===== src/rtl/sr_cmd_pkg.sv =====
// -----------------------------------------------------------------------------
// sr_cmd_pkg
// Shared definitions for the SR-latch command debouncer: the controller state
// encoding and the default timing constants used as parameter defaults.
// -----------------------------------------------------------------------------
package sr_cmd_pkg;

  localparam int unsigned DEFAULT_DEBOUNCE_CYCLES = 4;
  localparam int unsigned DEFAULT_PULSE_CYCLES    = 2;

  typedef enum logic [2:0] {
    ST_INIT,
    ST_IDLE,
    ST_SET,
    ST_CLR,
    ST_HOLDOFF
  } state_t;

endpackage


===== src/rtl/sr_cmd_debouncer_if.sv =====
// -----------------------------------------------------------------------------
// sr_cmd_debouncer_if
// Bundles the raw push-button inputs and the latch-drive/status outputs.
//   set_btn, rst_btn : raw bouncing buttons (driven by master)
//   s_n, r_n         : active-low NAND SR latch drives (driven by slave)
//   q_shadow         : expected latch Q after the last completed command
//   busy             : controller not idle
//   err_conflict     : sticky, both requests arrived in the same cycle
// -----------------------------------------------------------------------------
interface sr_cmd_debouncer_if;

  logic set_btn;
  logic rst_btn;
  logic s_n;
  logic r_n;
  logic q_shadow;
  logic busy;
  logic err_conflict;

  modport master (
    output set_btn, rst_btn,
    input  s_n, r_n, q_shadow, busy, err_conflict
  );

  modport slave (
    input  set_btn, rst_btn,
    output s_n, r_n, q_shadow, busy, err_conflict
  );

endinterface


===== src/rtl/sr_debounce.sv =====
// -----------------------------------------------------------------------------
// sr_debounce
// One button channel: 2-flop synchronizer, consecutive-sample debounce counter
// and rising-edge detector.
//   clk  : clock
//   rst  : synchronous active-high reset
//   btn  : raw asynchronous button
//   rise : one-cycle registered pulse when the debounced level goes 0 -> 1
// -----------------------------------------------------------------------------
module sr_debounce
  import sr_cmd_pkg::*;
#(
  parameter int unsigned DEBOUNCE_CYCLES = DEFAULT_DEBOUNCE_CYCLES
) (
  input  logic clk,
  input  logic rst,
  input  logic btn,
  output logic rise
);

  localparam int unsigned CW = $clog2(DEBOUNCE_CYCLES);
  localparam logic [CW-1:0] CNT_LAST = CW'(DEBOUNCE_CYCLES - 1);

  logic          sync1;
  logic          sync2;
  logic [1:0]    prime;  // marks when sync2 carries a real post-reset sample
  logic          level;
  logic          armed;  // a low level has been seen since reset
  logic [CW-1:0] cnt;

  // A button held through reset release must not count as a press, so edges
  // are only reported once the channel has observed the button released.
  // NOTE: every register here uses <= so all of them sample the pre-edge
  // values; with = the synchronizer would collapse into a single flop.
  always_ff @(posedge clk) begin
    if (rst) begin
      sync1 <= 1'b0;
      sync2 <= 1'b0;
      prime <= '0;
      level <= 1'b0;
      armed <= 1'b0;
      cnt   <= '0;
      rise  <= 1'b0;
    end else begin
      sync1 <= btn;
      sync2 <= sync1;
      prime <= {prime[0], 1'b1};
      rise  <= 1'b0;

      if (sync2 == level) begin
        cnt <= '0;
      end else if (cnt == CNT_LAST) begin
        cnt   <= '0;
        level <= sync2;
        rise  <= sync2 & armed;
        if (!sync2) armed <= 1'b1;
      end else begin
        cnt <= cnt + 1'b1;
      end

      if (prime[1] && !sync2 && !level) armed <= 1'b1;
    end
  end

endmodule


===== src/rtl/sr_cmd_debouncer.sv =====
// -----------------------------------------------------------------------------
// sr_cmd_debouncer
// Debounces a "set" and a "reset" push-button and turns each press into a
// fixed-width active-low pulse on the matching input of a NAND SR latch.
// After reset the latch is forced cleared with an r_n pulse.
//   clk : clock, rising edge
//   rst : synchronous active-high reset
//   bus : sr_cmd_debouncer_if.slave (buttons in, latch drives/status out)
// -----------------------------------------------------------------------------
module sr_cmd_debouncer
  import sr_cmd_pkg::*;
#(
  parameter int unsigned DEBOUNCE_CYCLES = DEFAULT_DEBOUNCE_CYCLES,
  parameter int unsigned PULSE_CYCLES    = DEFAULT_PULSE_CYCLES
) (
  input logic               clk,
  input logic               rst,
  sr_cmd_debouncer_if.slave bus
);

  localparam int unsigned    PCW        = $clog2(PULSE_CYCLES + 1);
  localparam logic [PCW-1:0] PULSE_LAST = PCW'(PULSE_CYCLES);

  state_t         state;
  logic [PCW-1:0] pulse_cnt;
  logic           set_req;
  logic           clr_req;

  sr_debounce #(.DEBOUNCE_CYCLES(DEBOUNCE_CYCLES)) u_set_db (
    .clk  (clk),
    .rst  (rst),
    .btn  (bus.set_btn),
    .rise (set_req)
  );

  sr_debounce #(.DEBOUNCE_CYCLES(DEBOUNCE_CYCLES)) u_clr_db (
    .clk  (clk),
    .rst  (rst),
    .btn  (bus.rst_btn),
    .rise (clr_req)
  );

  // Outputs are updated on the same edge as the state they belong to, so
  // s_n/r_n/busy are flops. Only one of s_n/r_n is ever driven low: each is
  // lowered only on entry to its own pulse state and raised on exit.
  always_ff @(posedge clk) begin
    if (rst) begin
      state            <= ST_INIT;
      pulse_cnt        <= '0;
      bus.s_n          <= 1'b1;
      bus.r_n          <= 1'b1;
      bus.q_shadow     <= 1'b0;
      bus.busy         <= 1'b1;
      bus.err_conflict <= 1'b0;
    end else begin
      case (state)
        // r_n is high while rst is held, so INIT counts its own pulse cycles.
        ST_INIT: begin
          if (pulse_cnt == PULSE_LAST) begin
            bus.r_n   <= 1'b1;
            pulse_cnt <= '0;
            state     <= ST_HOLDOFF;
          end else begin
            bus.r_n   <= 1'b0;
            pulse_cnt <= pulse_cnt + 1'b1;
          end
        end

        ST_IDLE: begin
          if (set_req && clr_req) begin
            bus.err_conflict <= 1'b1;
          end else if (set_req) begin
            state     <= ST_SET;
            bus.s_n   <= 1'b0;
            bus.busy  <= 1'b1;
            pulse_cnt <= PCW'(1);
          end else if (clr_req) begin
            state     <= ST_CLR;
            bus.r_n   <= 1'b0;
            bus.busy  <= 1'b1;
            pulse_cnt <= PCW'(1);
          end
        end

        // Entry already counted the first low cycle; pulse_cnt never exceeds
        // PULSE_CYCLES, so it cannot wrap.
        ST_SET: begin
          if (pulse_cnt == PULSE_LAST) begin
            bus.s_n      <= 1'b1;
            bus.q_shadow <= 1'b1;
            pulse_cnt    <= '0;
            state        <= ST_HOLDOFF;
          end else begin
            pulse_cnt <= pulse_cnt + 1'b1;
          end
        end

        ST_CLR: begin
          if (pulse_cnt == PULSE_LAST) begin
            bus.r_n      <= 1'b1;
            bus.q_shadow <= 1'b0;
            pulse_cnt    <= '0;
            state        <= ST_HOLDOFF;
          end else begin
            pulse_cnt <= pulse_cnt + 1'b1;
          end
        end

        ST_HOLDOFF: begin
          state    <= ST_IDLE;
          bus.busy <= 1'b0;
        end

        default: begin
          state    <= ST_INIT;
          bus.busy <= 1'b1;
        end
      endcase
    end
  end

endmodule


===== src/flat_wrapper.sv =====
// flat-port wrapper written by rule: the top's interface ports become plain ports
module sr_cmd_debouncer_flat import sr_cmd_pkg::*;
#(
  parameter int unsigned DEBOUNCE_CYCLES = DEFAULT_DEBOUNCE_CYCLES,
  parameter int unsigned PULSE_CYCLES    = DEFAULT_PULSE_CYCLES
)
  (clk, rst, bus_set_btn, bus_rst_btn, bus_s_n, bus_r_n, bus_q_shadow, bus_busy, bus_err_conflict);
  sr_cmd_debouncer_if bus_i ();
  input logic clk;
  input logic rst;
  input wire logic [$bits(bus_i.set_btn)-1:0] bus_set_btn;
  input wire logic [$bits(bus_i.rst_btn)-1:0] bus_rst_btn;
  output wire logic [$bits(bus_i.s_n)-1:0] bus_s_n;
  output wire logic [$bits(bus_i.r_n)-1:0] bus_r_n;
  output wire logic [$bits(bus_i.q_shadow)-1:0] bus_q_shadow;
  output wire logic [$bits(bus_i.busy)-1:0] bus_busy;
  output wire logic [$bits(bus_i.err_conflict)-1:0] bus_err_conflict;
  assign bus_i.set_btn = bus_set_btn;
  assign bus_i.rst_btn = bus_rst_btn;
  assign bus_s_n = bus_i.s_n;
  assign bus_r_n = bus_i.r_n;
  assign bus_q_shadow = bus_i.q_shadow;
  assign bus_busy = bus_i.busy;
  assign bus_err_conflict = bus_i.err_conflict;
  sr_cmd_debouncer #(.DEBOUNCE_CYCLES(DEBOUNCE_CYCLES), .PULSE_CYCLES(PULSE_CYCLES)) u_core (.clk(clk), .rst(rst), .bus(bus_i));
endmodule

===== config.mk =====
export PLATFORM = asap7
export DESIGN_NAME = sr_cmd_debouncer_flat
export DESIGN_NICKNAME = d
export VERILOG_FILES = /design/src/rtl/sr_cmd_pkg.sv /design/src/rtl/sr_cmd_debouncer_if.sv /design/src/rtl/sr_debounce.sv /design/src/rtl/sr_cmd_debouncer.sv /design/src/flat_wrapper.sv
export SDC_FILE = /design/constraint.sdc
export NUM_CORES = 1
export LEC_CHECK = 0
export BUFFER_PORTS_ARGS = -buffer_cell BUFx2_ASAP7_75t_R
export CELL_PAD_IN_SITES_DETAIL_PLACEMENT = 0
export CELL_PAD_IN_SITES_GLOBAL_PLACEMENT = 2
export CORE_AREA = 1 1 7.5 7.7
export CORNER = TC
export CTS_CLUSTER_DIAMETER = 5
export DETAILED_ROUTE_END_ITERATION = 8
export DIE_AREA = 0 0 8.5 8.7
export PLACE_DENSITY_LB_ADDON = 0.12
export SLEW_MARGIN = 5
export SYNTH_ARGS = -nofsm -noshare
export SYNTH_HDL_FRONTEND = slang
export SYNTH_SLANG_ARGS = --single-unit

===== constraint.sdc =====
# times in ps, capacitances in fF
create_clock -name clk -period 250 [get_ports clk]
set_input_delay 25 -clock clk [delete_from_list [all_inputs] [get_ports clk]]
set_output_delay 25 -clock clk [all_outputs]
set_load 0.5 [all_outputs]

Word-level counts from Yosys, hierarchy flattened:

Index checks and enable logic that the tools add are counted.

* bitwise logic cells: 7
* mux-type cells: 35
* reductions and logical operators: 32
* add/subtract/negate cells: 3
* equality and inequality tests: 21

Operators with widths (number)
* $mux 1: 21
* $reduce_and 3->1: 6
* $reduce_or 3->1: 5
* $ne 2x1->1 const B: 7
* $mux 3: 4
* $reduce_bool 2->1: 5
* $pmux 3 s3: 1
* $mux 2: 4
* $ne 2x2->1 const B: 4
* $add 2x1->2 const B: 3
* $eq 2x2->1 const B: 3
* $eq 3x2->1 const B: 2
* $pmux 1 s3: 2
* $reduce_and 2->1: 3
* $logic_and 1x1->1: 5
* $not 1->1: 5
* $reduce_and 5->1: 1
* $logic_not 1->1: 4
* $pmux 1 s2: 2
* $pmux 2 s2: 1
* $reduce_and 4->1: 1
* $eq 3x1->1 const B: 1
* $eq 3x3->1 const B: 1
* $logic_not 3->1: 1
* 4 further kinds: 6

* bits in registers: 28
* input port bits: 4
* output and inout bits: 5

Longest topological paths before layout:

Gate-level depths: netlist of the first run.

* word-level depth: 5
* mapped depth: 5
* mapped depth without buffers: 4

By module:

Synthesis of the first run repeated with hierarchy kept, for this count alone.

* cells, all modules: 122
* area, all modules: 17.248 um2

Modules (own cells, without submodules)
* sr_debounce: seq. area each 2.624 um2, cells each 28, area each 4.403 um2, times used 2
* sr_cmd_debouncer: seq. area each 2.916 um2, cells each 66, area each 8.442 um2, times used 1

Least setup slack after synthesis of the first run:

No wires, ideal clock.

* path type: register to register
* start: reg u_core.state[0]
* end: reg u_core.bus.r_n (netlist name)
* setup time: 21.1 ps
* path buffers: 0
* stages on the path, launching flop included: 5
* data required time: 228.9 ps
* path slack: 58.6 ps
* arrival time: 170.3 ps
* clock period less this slack: 191.4 ps
* path through: DFFHQNx1 -> INVx2 -> OA211x2 -> OA31x2 -> OAI21x1

* word-level cells in the longest chain between the ends: 3

Ends and longest elaborated chain
* start: declaration: RTL line sr_cmd_debouncer.sv:24 `state_t state;`
* start signal: assignment: RTL line sr_cmd_debouncer.sv:48 `state <= ST_INIT;`
* start signal: assignment: RTL line sr_cmd_debouncer.sv:62 `state <= ST_HOLDOFF;`
* start signal: assignment: RTL line sr_cmd_debouncer.sv:73 `state <= ST_SET;`
* $eq 3x2->1 (tied with other cells): RTL line sr_cmd_debouncer.sv:56 `case (state)`
* $ne 2x1->1 (no line) (tied with other cells)
* $reduce_and 5->1 (no line)

Parallel ways exist; a longest one is shown, timed or not.
A chain may end at the register's enable or synchronous reset.

Worst setup path after layout of the first run:

* start: reg u_core.state[2]
* end: reg u_core.bus.s_n (netlist name)

* word-level cells in the longest chain between the ends: 3

Ends and longest elaborated chain (RTL line)
* $eq 3x1->1 or $eq 3x2->1 (tied branches): sr_cmd_debouncer.sv:56
* $ne 2x2->1 (no line) (tied with other cells)
* $reduce_and 4->1 (no line)

Parallel ways exist; a longest one is shown, timed or not.

==> results.json, run 1 <==
{
  "cp-end-kind": "flip-flop",
  "worst_ep_required_time_ps": 303,
  "die_w_um": 8.500,
  "cts_inserted_buffers": 3,
  "cts_tree": "built",
  "finalHoldViolCount": 0,
  "timing.critical_path.arrival_ps": 264,
  "num_antenna_cells": 0,
  "grt.overflow.total": 0,
  "synthCells": 113,
  "total_leakage_power_nw": 15.26,
  "first_global_vias": 929,
  "routed_wirelength_um": 221,
  "post_route_cells_drive_above_1_share_pct": 35.43,
  "timing.max_cap.violations": 0,
  "rsz_0062_raised_after_global_routing": "no",
  "final-max-slew-violation-count": 0,
  "cellPowerDensity_mw_per_mm2": 11930,
  "drc_violations_left": 0,
  "clk_pin_slew_ps": 47,
  "cts_buffer_depth": 2,
  "dp_cells": 167,
  "utilization_pct": 43.80,
  "synthTopCellsByArea": "DFFHQNx1_ASAP7_75t_R 48%, NOR2x1_ASAP7_75t_R 5.5%, OA211x2_ASAP7_75t_R 5.1%",
  "drt_iter0_markers": 15,
  "final_net_count": 132,
  "clkSinkCount": 26,
  "die_area_um2": 73.95,
  "fillCellCount": 213,
  "timing_worst_slew_pin_value_ps": 89.76,
  "ios": 9,
  "global_route_wire_length_before_repair_um": 377,
  "area_growth_pct": 14.46,
  "crit_path_start_kind": "flip-flop",
  "skew_ps": 6.250,
  "timing.hold.worst.class": "input port to flip-flop",
  "worstPathMaxFanout": 9,
  "largest_area_contributor_in_the_netlist": "DFFHQNx1_ASAP7_75t_R",
  "finalNonFillerCells": 175,
  "synth_seq_cells": 26,
  "fmax_ghz": 4.729,
  "syn_nets": 117,
  "floorplan.rows": 24,
  "clock_tree.htree_level_count": 1,
  "synthFlopType": "DFFHQNx1_ASAP7_75t_R",
  "place_hpwl_um": 164.6,
  "yosys.area.top_type_share_pct": 47.58,
  "layout.cells.most_common": "DFFHQNx1_ASAP7_75t_R",
  "yosys_warnings": 1,
  "mostFrequentLayoutCells": "26 x DFFHQNx1_ASAP7_75t_R, 15 x INVx1_ASAP7_75t_R, 15 x BUFx2_ASAP7_75t_R",
  "gpl.final_weighted_congestion": 0.4951,
  "power.share.combinational_pct": 13.2,
  "seq_area_frac_synth_pct": 47.58,
  "fin_hold_ws_ps": 4.286,
  "port_buffers": 8,
  "synth.avg_cell_area_um2": 0.1410,
  "gr-usage-all-layers_pct": 4.072,
  "via_count": 936,
  "peakVddDrop_mv": 2.080,
  "cts-root-buf": "BUFx2_ASAP7_75t_R",
  "clock_power_share_pct": 24.1,
  "netSwitchingPower_mw": 0.05811,
  "netlist_area_um2": 15.94,
  "placeable_core_region_um2": 41.64,
  "initial_utilization_pct": 38.27,
  "clkLatencyLatePin_ps": 52,
  "die_y_um": 8.700,
  "post_drt_wl_per_cell_um": 1.263,
  "via_per_inst": 5.349,
  "status": "completed",
  "layout_min_cycle_time_ps": 211.4,
  "timing_worst_setup_path_type": "flip-flop to flip-flop",
  "maximum_number_of_pins_on_one_net_before_global_route_repair": 16,
  "final_setup_violation_count": 0,
  "antenna_left": 0,
  "internal_power_mw": 0.1595,
  "asyncSetResetFlopFracSynth_pct": 0,
  "synth_cell_type_count": 23,
  "tns_ps": 0,
  "maxSlewHeadroom_pct": 71.95,
  "ctsResizeCount": 0,
  "drt_pass1_iterations": 3,
  "seq_power_share_pct": 62.8,
  "period_share_pct": 84.58,
  "sw_frac_of_total_pct": 26.71
}
## per-layer routing
metal	wire length [um]	part of all wire, %	track usage, %	up-vias
M7	0	0	0	-
M6	0	0	0	0
M5	6	2.7	1.622	0
M4	11	5.0	1.690	7
M3	116	52	8.753	21
M2	87	39	7.632	504
M1	-	-	-	404
## cells by family (layout without fill, tap and decap cells)
kind of cell           count (synthesis)  in the layout  share of synthesized area, %
AO/OA/AOI/OAI                         23             23                         18.30
buffers and inverters                 22             36                         8.234
AND/OR/NAND/NOR                       37             37                         20.86
flip-flops                            26             26                         47.58
XOR/XNOR                               5              5                         5.032
## state kept, by name (all words and copies together) (netlist names), 2 cells and up
register,flops
u_core.state,3
u_core.pulse_cnt,2
u_core.u_clr_db.cnt,2
u_core.u_set_db.cnt,2
## final cells by class
class	count	area [um2]	share of cell area, %
flip-flops and latches	26	7.582	41.57
multi-input cells	65	7.042	38.61
well taps	48	1.400	7.674
repair buffers	14	1.050	5.755
inverters	18	0.8748	4.796
clock buffers	3	0.2187	1.199
clock inverters	1	0.07290	0.3997
## synthesized netlist by cell type (all sizes together) (3+ instances only)
cell type and count:
XOR2 5, NAND2 5, AND4 3, BUF 4
OR3 7, OA21 5, OA211 7, INV 18
NOR2 10, AND3 6, AND2 4, DFFHQN 26
## metrics by stage
stage	setup WS, ps	cell area (um2)	total power, mW
2_1_floorplan	58.61	15.94	0.1656
3_3_place_gp	44.25	17.66	0.1702
3_5_place_dp	44.53	17.66	0.1701
4_1_cts	37.26	18.24	0.2197
5_1_grt	31.97	18.24	0.2243
6_report	38.55	18.24	0.2176
## critical path, cell delays in order, from the launching register on
cell	delay, ps
DFFHQNx1_ASAP7_75t_R	97
INVx5_ASAP7_75t_R	16
OR3x1_ASAP7_75t_R	36
OR3x1_ASAP7_75t_R	31
AO221x2_ASAP7_75t_R	33
## worst paths after layout
path | startpoint | slack (ps) | cells past startpoint | endpoint
worst max-delay path | u_core.state[2]$_SDFFE_PP0P_ | 39 | 4 | u_core.bus.s_n$_SDFFE_PP1P_
worst min-delay path | rst | 4 | 3 | u_core.u_clr_db.prime[0]$_DFF_P_
worst max register to register | u_core.state[2]$_SDFFE_PP0P_ | 39 | 4 | u_core.bus.s_n$_SDFFE_PP1P_
worst min register to register | u_core.u_clr_db.sync1$_SDFF_PP0_ | 47 | 1 | u_core.u_clr_db.sync2$_SDFF_PP0_
## power groups by stage
stage          combinational [mW]  sequential (mW)  clock [mW]
2_1_floorplan              0.0251            0.141           0
3_3_place_gp               0.0279            0.142           0
3_5_place_dp               0.0278            0.142           0
4_1_cts                    0.0289            0.137      0.0542
5_1_grt                    0.0304            0.137      0.0568
6_report                   0.0287            0.137      0.0523
## repair_timing
| action | CTS | global route |
|---|---|---|
| setup buffers | 0 | 0 |
| endpoints found under the hold margin | 2 | 0 |
| hold buffers | 4 | 0 |
(Power assumes the default switching activity.)
==> run 2: changes to the inputs <==
==> constraint.sdc (replaced) <==
# times in ps, capacitances in fF
create_clock -name clk -period 200 [get_ports clk]
set_input_delay 20 -clock clk [delete_from_list [all_inputs] [get_ports clk]]
set_output_delay 20 -clock clk [all_outputs]
set_load 0.5 [all_outputs]
==> run 2 against run 1 <==
Cell count is 3.4% higher. Global-route usage rose by 0.25 points. Core utilization grew 1.4 points. Die area stayed put. Clock power increased by 35%. Count of clock-buffer cells in the layout up 1. Critical path type unchanged. Setup slack got worse by 31 ps. Critical path depth did not move.
==> results.json, run 2 (synthesized netlist as in run 1, its figures left out) <==
{
  "die_y_um": 8.700,
  "cp_slowest_cell": "DFFHQNx1_ASAP7_75t_R",
  "post_drt_wl_per_cell_um": 1.265,
  "final_setup_violation_count": 0,
  "drc_violations_left": 0,
  "layout_min_cycle_time_ps": 192.8,
  "cp_slowest_stage_delay_ps": 77,
  "skew_ps": 4.524,
  "clk_pin_slew_ps": 43,
  "finalHoldViolCount": 0,
  "maximum_number_of_pins_on_one_net_before_global_route_repair": 15,
  "utilization_pct": 45.17,
  "maxSlewHeadroom_pct": 82.61,
  "dp_cells": 173,
  "timing.max_cap.violations": 0,
  "timing_worst_slew_pin_value_ps": 55.64,
  "fin_hold_ws_ps": 2.273,
  "global_route_wire_length_before_repair_um": 393,
  "drt_pass1_iterations": 3,
  "fillCellCount": 216,
  "total_power_mw": 0.2807,
  "drt_iter0_markers": 6,
  "top_register": "u_core.state",
  "cts_tree": "built",
  "mostFrequentLayoutCells": "26 x DFFHQNx1_ASAP7_75t_R, 15 x INVx1_ASAP7_75t_R, 15 x BUFx2_ASAP7_75t_R",
  "floorplan.rows": 24,
  "cts_buffer_depth": 2,
  "worst_ep_required_time_ps": 253,
  "timing_worst_setup_path_type": "flip-flop to flip-flop",
  "worstPathCellList": "INVx2 > OR3x1 > OR3x1 > AO221x2",
  "crit_path_buffers_inverters": 1,
  "grt.overflow.total": 0,
  "timing.hold.worst.start": "rst",
  "largest_register_ffs": 3,
  "tns_ps": 0,
  "antenna_left": 0,
  "layout.cells.most_common": "DFFHQNx1_ASAP7_75t_R",
  "via_count": 941,
  "period_share_pct": 96.40,
  "whs_endpoint": "u_core.u_clr_db.prime[0]$_DFF_P_",
  "cts-root-buf": "BUFx2_ASAP7_75t_R",
  "initial_utilization_pct": 38.27,
  "worst_case_reg_to_reg_path_depth": 4,
  "r2r_start": "u_core.state[1]$_SDFFE_PP0P_",
  "die_w_um": 8.500,
  "via_per_inst": 5.199,
  "cellPowerDensity_mw_per_mm2": 14920,
  "status": "completed",
  "die_area_um2": 73.95,
  "routed_wirelength_um": 229,
  "rsz_0062_raised_after_global_routing": "no",
  "peakVddDrop_mv": 2.918,
  "ctsResizeCount": 0,
  "timing.hold.worst.class": "input port to flip-flop",
  "worstPathMaxFanout": 5,
  "critical-path-top-cell-by-count": "OR3x1_ASAP7_75t_R",
  "crit_path_start_kind": "flip-flop",
  "total_leakage_power_nw": 16.48,
  "cp-end-kind": "flip-flop",
  "first_global_vias": 953,
  "port_buffers": 8,
  "ios": 9,
  "clkLatencyLatePin_ps": 51,
  "critical-path-top-delay-family": "flip-flops",
  "clock_tree.htree_level_count": 1,
  "regToRegEndpoint": "u_core.bus.s_n$_SDFFE_PP1P_",
  "clkSinkCount": 26,
  "final_net_count": 138,
  "finalNonFillerCells": 181,
  "place_hpwl_um": 173.3,
  "cts_inserted_buffers": 3,
  "gpl.final_weighted_congestion": 0.4976,
  "final-max-slew-violation-count": 0,
  "fmax_ghz": 5.187,
  "regToRegSetupSlack_ps": 7,
  "num_antenna_cells": 0,
  "post_route_cells_drive_above_1_share_pct": 38.35,
  "area_growth_pct": 18.02,
  "timing.critical_path.arrival_ps": 246,
  "gr-usage-all-layers_pct": 4.326,
  "hold_depth": 3,
  "placeable_core_region_um2": 41.64
}
[run 2: area by class of cell]
cell class / instances / area (um2) / area share, %
Tap cell: 48 / 1.400 / 7.442
Clock buffer: 4 / 0.3353 / 1.783
Multi-Input combinational cell: 65 / 7.042 / 37.44
Inverter: 18 / 0.8748 / 4.651
Sequential cell: 26 / 7.582 / 40.31
Timing Repair Buffer: 20 / 1.575 / 8.372
[run 2: how the worst max path moves through the flow]
stage	to	cells past startpoint	slack (ps)	startpoint
2_1_floorplan	u_core.bus.r_n$_SDFFE_PP1P_	4	9	u_core.state[0]$_SDFFE_PP0P_
3_3_place_gp	u_core.bus.s_n$_SDFFE_PP1P_	4	13	u_core.state[1]$_SDFFE_PP0P_
3_5_place_dp	u_core.bus.s_n$_SDFFE_PP1P_	4	10	u_core.state[1]$_SDFFE_PP0P_
4_1_cts	u_core.bus.err_conflict$_SDFFE_PP0P_	4	6	u_core.state[1]$_SDFFE_PP0P_
5_1_grt	u_core.bus.r_n$_SDFFE_PP1P_	4	2	u_core.state[0]$_SDFFE_PP0P_
6_report	u_core.bus.s_n$_SDFFE_PP1P_	4	7	u_core.state[1]$_SDFFE_PP0P_
[run 2: where the power goes]
part	internal, mW	total, mW	switching (mW)	leakage, nW
sequential	0.163	0.169	0.00622	5.77
clock	0.0247	0.0707	0.0460	0.341
combinational	0.0215	0.0412	0.0196	10.4
[run 2: worst register-to-register path: cells and delay by family (launching register included)]
| kind | cells | stage delay, ps |
|---|---|---|
| and+or+nand+nor | 2 | 67 |
| AOI/OAI and AO/OA | 1 | 33 |
| DFF | 1 | 77 |
| buffers and inverters | 1 | 19 |
[run 2: layer usage]
metal	part of all wire [%]	routed length [um]	track usage, %	up-vias
M7	0	0	0	-
M6	0	0	0	0
M5	2.2	5	1.854	0
M4	5.7	13	1.457	7
M3	54	124	9.607	21
M2	37	85	7.937	497
M1	-	-	-	416
[run 2: what timing repair did]
action | in CTS | in global routing
endpoints found under the hold margin | 2 | 0
hold buffers | 4 | 0
setup buffers | 0 | 0
[run 2: per-stage QoR]
stage	setup slack [ps]	instance area [um2]
global placement	12.52	18.18
global route	2.219	18.81
CTS	6.243	18.81
detailed placement	10.05	18.18
finish	7.194	18.81
floorplan	8.607	15.94
==> run 3: changes to the inputs <==
==> constraint.sdc (replaced) <==
# times in ps, capacitances in fF
create_clock -name clk -period 210 [get_ports clk]
set_input_delay 21 -clock clk [delete_from_list [all_inputs] [get_ports clk]]
set_output_delay 21 -clock clk [all_outputs]
set_load 0.5 [all_outputs]
==> run 3 against run 2 <==
Core utilization fell by 0.28 points. Register-to-register slack improved by 4 ps. Via count is 2.2% higher. Final area fell by 0.62%. Hold slack got worse by 1.6 ps. Non-clock buffer count fell by 2. Fmax fell by 3.0%. Count of clock-buffer cells in the layout unchanged. Critical path depth stayed put. Critical endpoint is now u_core.bus.err_conflict$_SDFFE_PP0P_.
==> results.json, run 3 (synthesized netlist as in run 1, its figures left out) <==
{
  "timing_worst_slew_pin_value_ps": 63.90,
  "ios": 9,
  "worst_ep_required_time_ps": 245,
  "grt.overflow.total": 0,
  "clkLatencyLatePin_ps": 51,
  "placeable_core_region_um2": 41.64,
  "cellPowerDensity_mw_per_mm2": 14290,
  "post_route_cells_drive_above_1_share_pct": 37.40,
  "fillCellCount": 209,
  "gpl.final_weighted_congestion": 0.4928,
  "die_w_um": 8.500,
  "total_leakage_power_nw": 16.18,
  "place_hpwl_um": 173.6,
  "finalNonFillerCells": 179,
  "drt_pass1_iterations": 2,
  "final_setup_violation_count": 0,
  "rsz_0062_raised_after_global_routing": "no",
  "first_global_vias": 961,
  "fin_hold_ws_ps": 0.7072,
  "clock_tree.htree_level_count": 1,
  "drc_violations_left": 0,
  "maxSlewHeadroom_pct": 80.03,
  "gr-usage-all-layers_pct": 4.303,
  "setup_ws_ps": 11.15,
  "area_growth_pct": 17.29,
  "die_y_um": 8.700,
  "cts_tree": "built",
  "dp_cells": 171,
  "timing.hold.worst.class": "input port to flip-flop",
  "post_drt_wl_per_cell_um": 1.251,
  "timing.critical_path.arrival_ps": 234,
  "cp_slowest_cell": "DFFHQNx1_ASAP7_75t_R",
  "placed_area_um2": 18.06,
  "drt_iter0_markers": 2,
  "layout_min_cycle_time_ps": 198.8,
  "top_register": "u_core.state",
  "clkSinkCount": 26,
  "fmax_ghz": 5.029,
  "status": "completed",
  "crit_path_start_kind": "flip-flop",
  "port_buffers": 8,
  "final-max-slew-violation-count": 0,
  "largest_register_ffs": 3,
  "cp-end-kind": "flip-flop",
  "cp_slowest_stage_delay_ps": 85,
  "worstPathCellList": "INVx5 > OR3x1 > OR3x1 > AOI21x1",
  "peakVddDrop_mv": 3.023,
  "post-cts-setup-buffer-count": 0,
  "maximum_number_of_pins_on_one_net_before_global_route_repair": 15,
  "global_route_wire_length_before_repair_um": 399,
  "cts_inserted_buffers": 3,
  "worstPathMaxFanout": 5,
  "utilization_pct": 44.89,
  "antenna_left": 0,
  "layout.cells.most_common": "DFFHQNx1_ASAP7_75t_R",
  "initial_utilization_pct": 38.27,
  "finalHoldViolCount": 0,
  "via_count": 962,
  "period_share_pct": 94.69,
  "mostFrequentLayoutCells": "26 x DFFHQNx1_ASAP7_75t_R, 15 x INVx1_ASAP7_75t_R, 15 x BUFx2_ASAP7_75t_R",
  "num_antenna_cells": 0,
  "fin_area_um2": 18.69,
  "cts-root-buf": "BUFx2_ASAP7_75t_R",
  "floorplan.rows": 24,
  "via_per_inst": 5.374,
  "timing.max_cap.violations": 0,
  "cts_buffer_depth": 2,
  "tns_ps": 0,
  "final_net_count": 136,
  "pre_cts_slack_ps": 18.68,
  "timing_worst_setup_path_type": "flip-flop to flip-flop",
  "clk_pin_slew_ps": 46,
  "skew_ps": 5.847,
  "die_area_um2": 73.95,
  "critical-path-top-cell-by-count": "OR3x1_ASAP7_75t_R",
  "total_power_mw": 0.2671,
  "routed_wirelength_um": 224
}
run 3: cell count changes in the layout (fill, tap and decap cells not counted):
cell,change
BUFx3_ASAP7_75t_R,-3
BUFx6f_ASAP7_75t_R,+1
run 3: path summary, 6_finish.rpt:
path                                                       start                                    to  slack (ps)  depth (start not counted)
worst min register to register  u_core.u_clr_db.sync1$_SDFF_PP0_      u_core.u_clr_db.sync2$_SDFF_PP0_          46                          1
worst max-delay path                u_core.state[2]$_SDFFE_PP0P_  u_core.bus.err_conflict$_SDFFE_PP0P_          11                          4
worst max register to register      u_core.state[2]$_SDFFE_PP0P_  u_core.bus.err_conflict$_SDFFE_PP0P_          11                          4
worst min-delay path                                         rst           u_core.bus.r_n$_SDFFE_PP1P_         0.7                          3
run 3: per-layer routing:
metal  routed length [um]  part of all wire [%]  global-route usage [%]
M2                     86                    38                   8.166
M6                      0                     0                       0
M5                      3                   1.3                   1.333
M3                    120                    54                   9.394
M7                      0                     0                       0
M4                     13                   5.8                   1.865
run 3: layout make-up:
cell class                 instances  area [um2]  area share [%]
clock buffer                       4      0.3353           1.794
inverter                          18      0.8748           4.680
multi-input combinational         65       7.042           37.68
sequential                        26       7.582           40.56
tap                               48       1.400           7.488
timing repair buffer              18       1.458           7.800
run 3: worst max-delay path: cells and delay by family, from the launching register on:
family                 cells  cell delay (ps)
DFF                        1               85
and+or+nand+nor            2               70
buffers and inverters      1               14
AOI/OAI and AO/OA          1               13
run 3: power by group:
group | total (mW) | leakage [nW] | internal, mW | switching [mW]
logic | 0.0389 | 10.1 | 0.0203 | 0.0186
registers | 0.161 | 5.77 | 0.155 | 0.00603
clock network | 0.0674 | 0.341 | 0.0235 | 0.0439
total | 0.267 | 16.2 | 0.199 | 0.0685
run 3: timing repair:
action                                 4_1_cts  5_1_grt
endpoints found under the hold margin        2        0
setup endpoints to repair                    0        0
hold buffers                                 4        0
gates resized for setup                      0        0
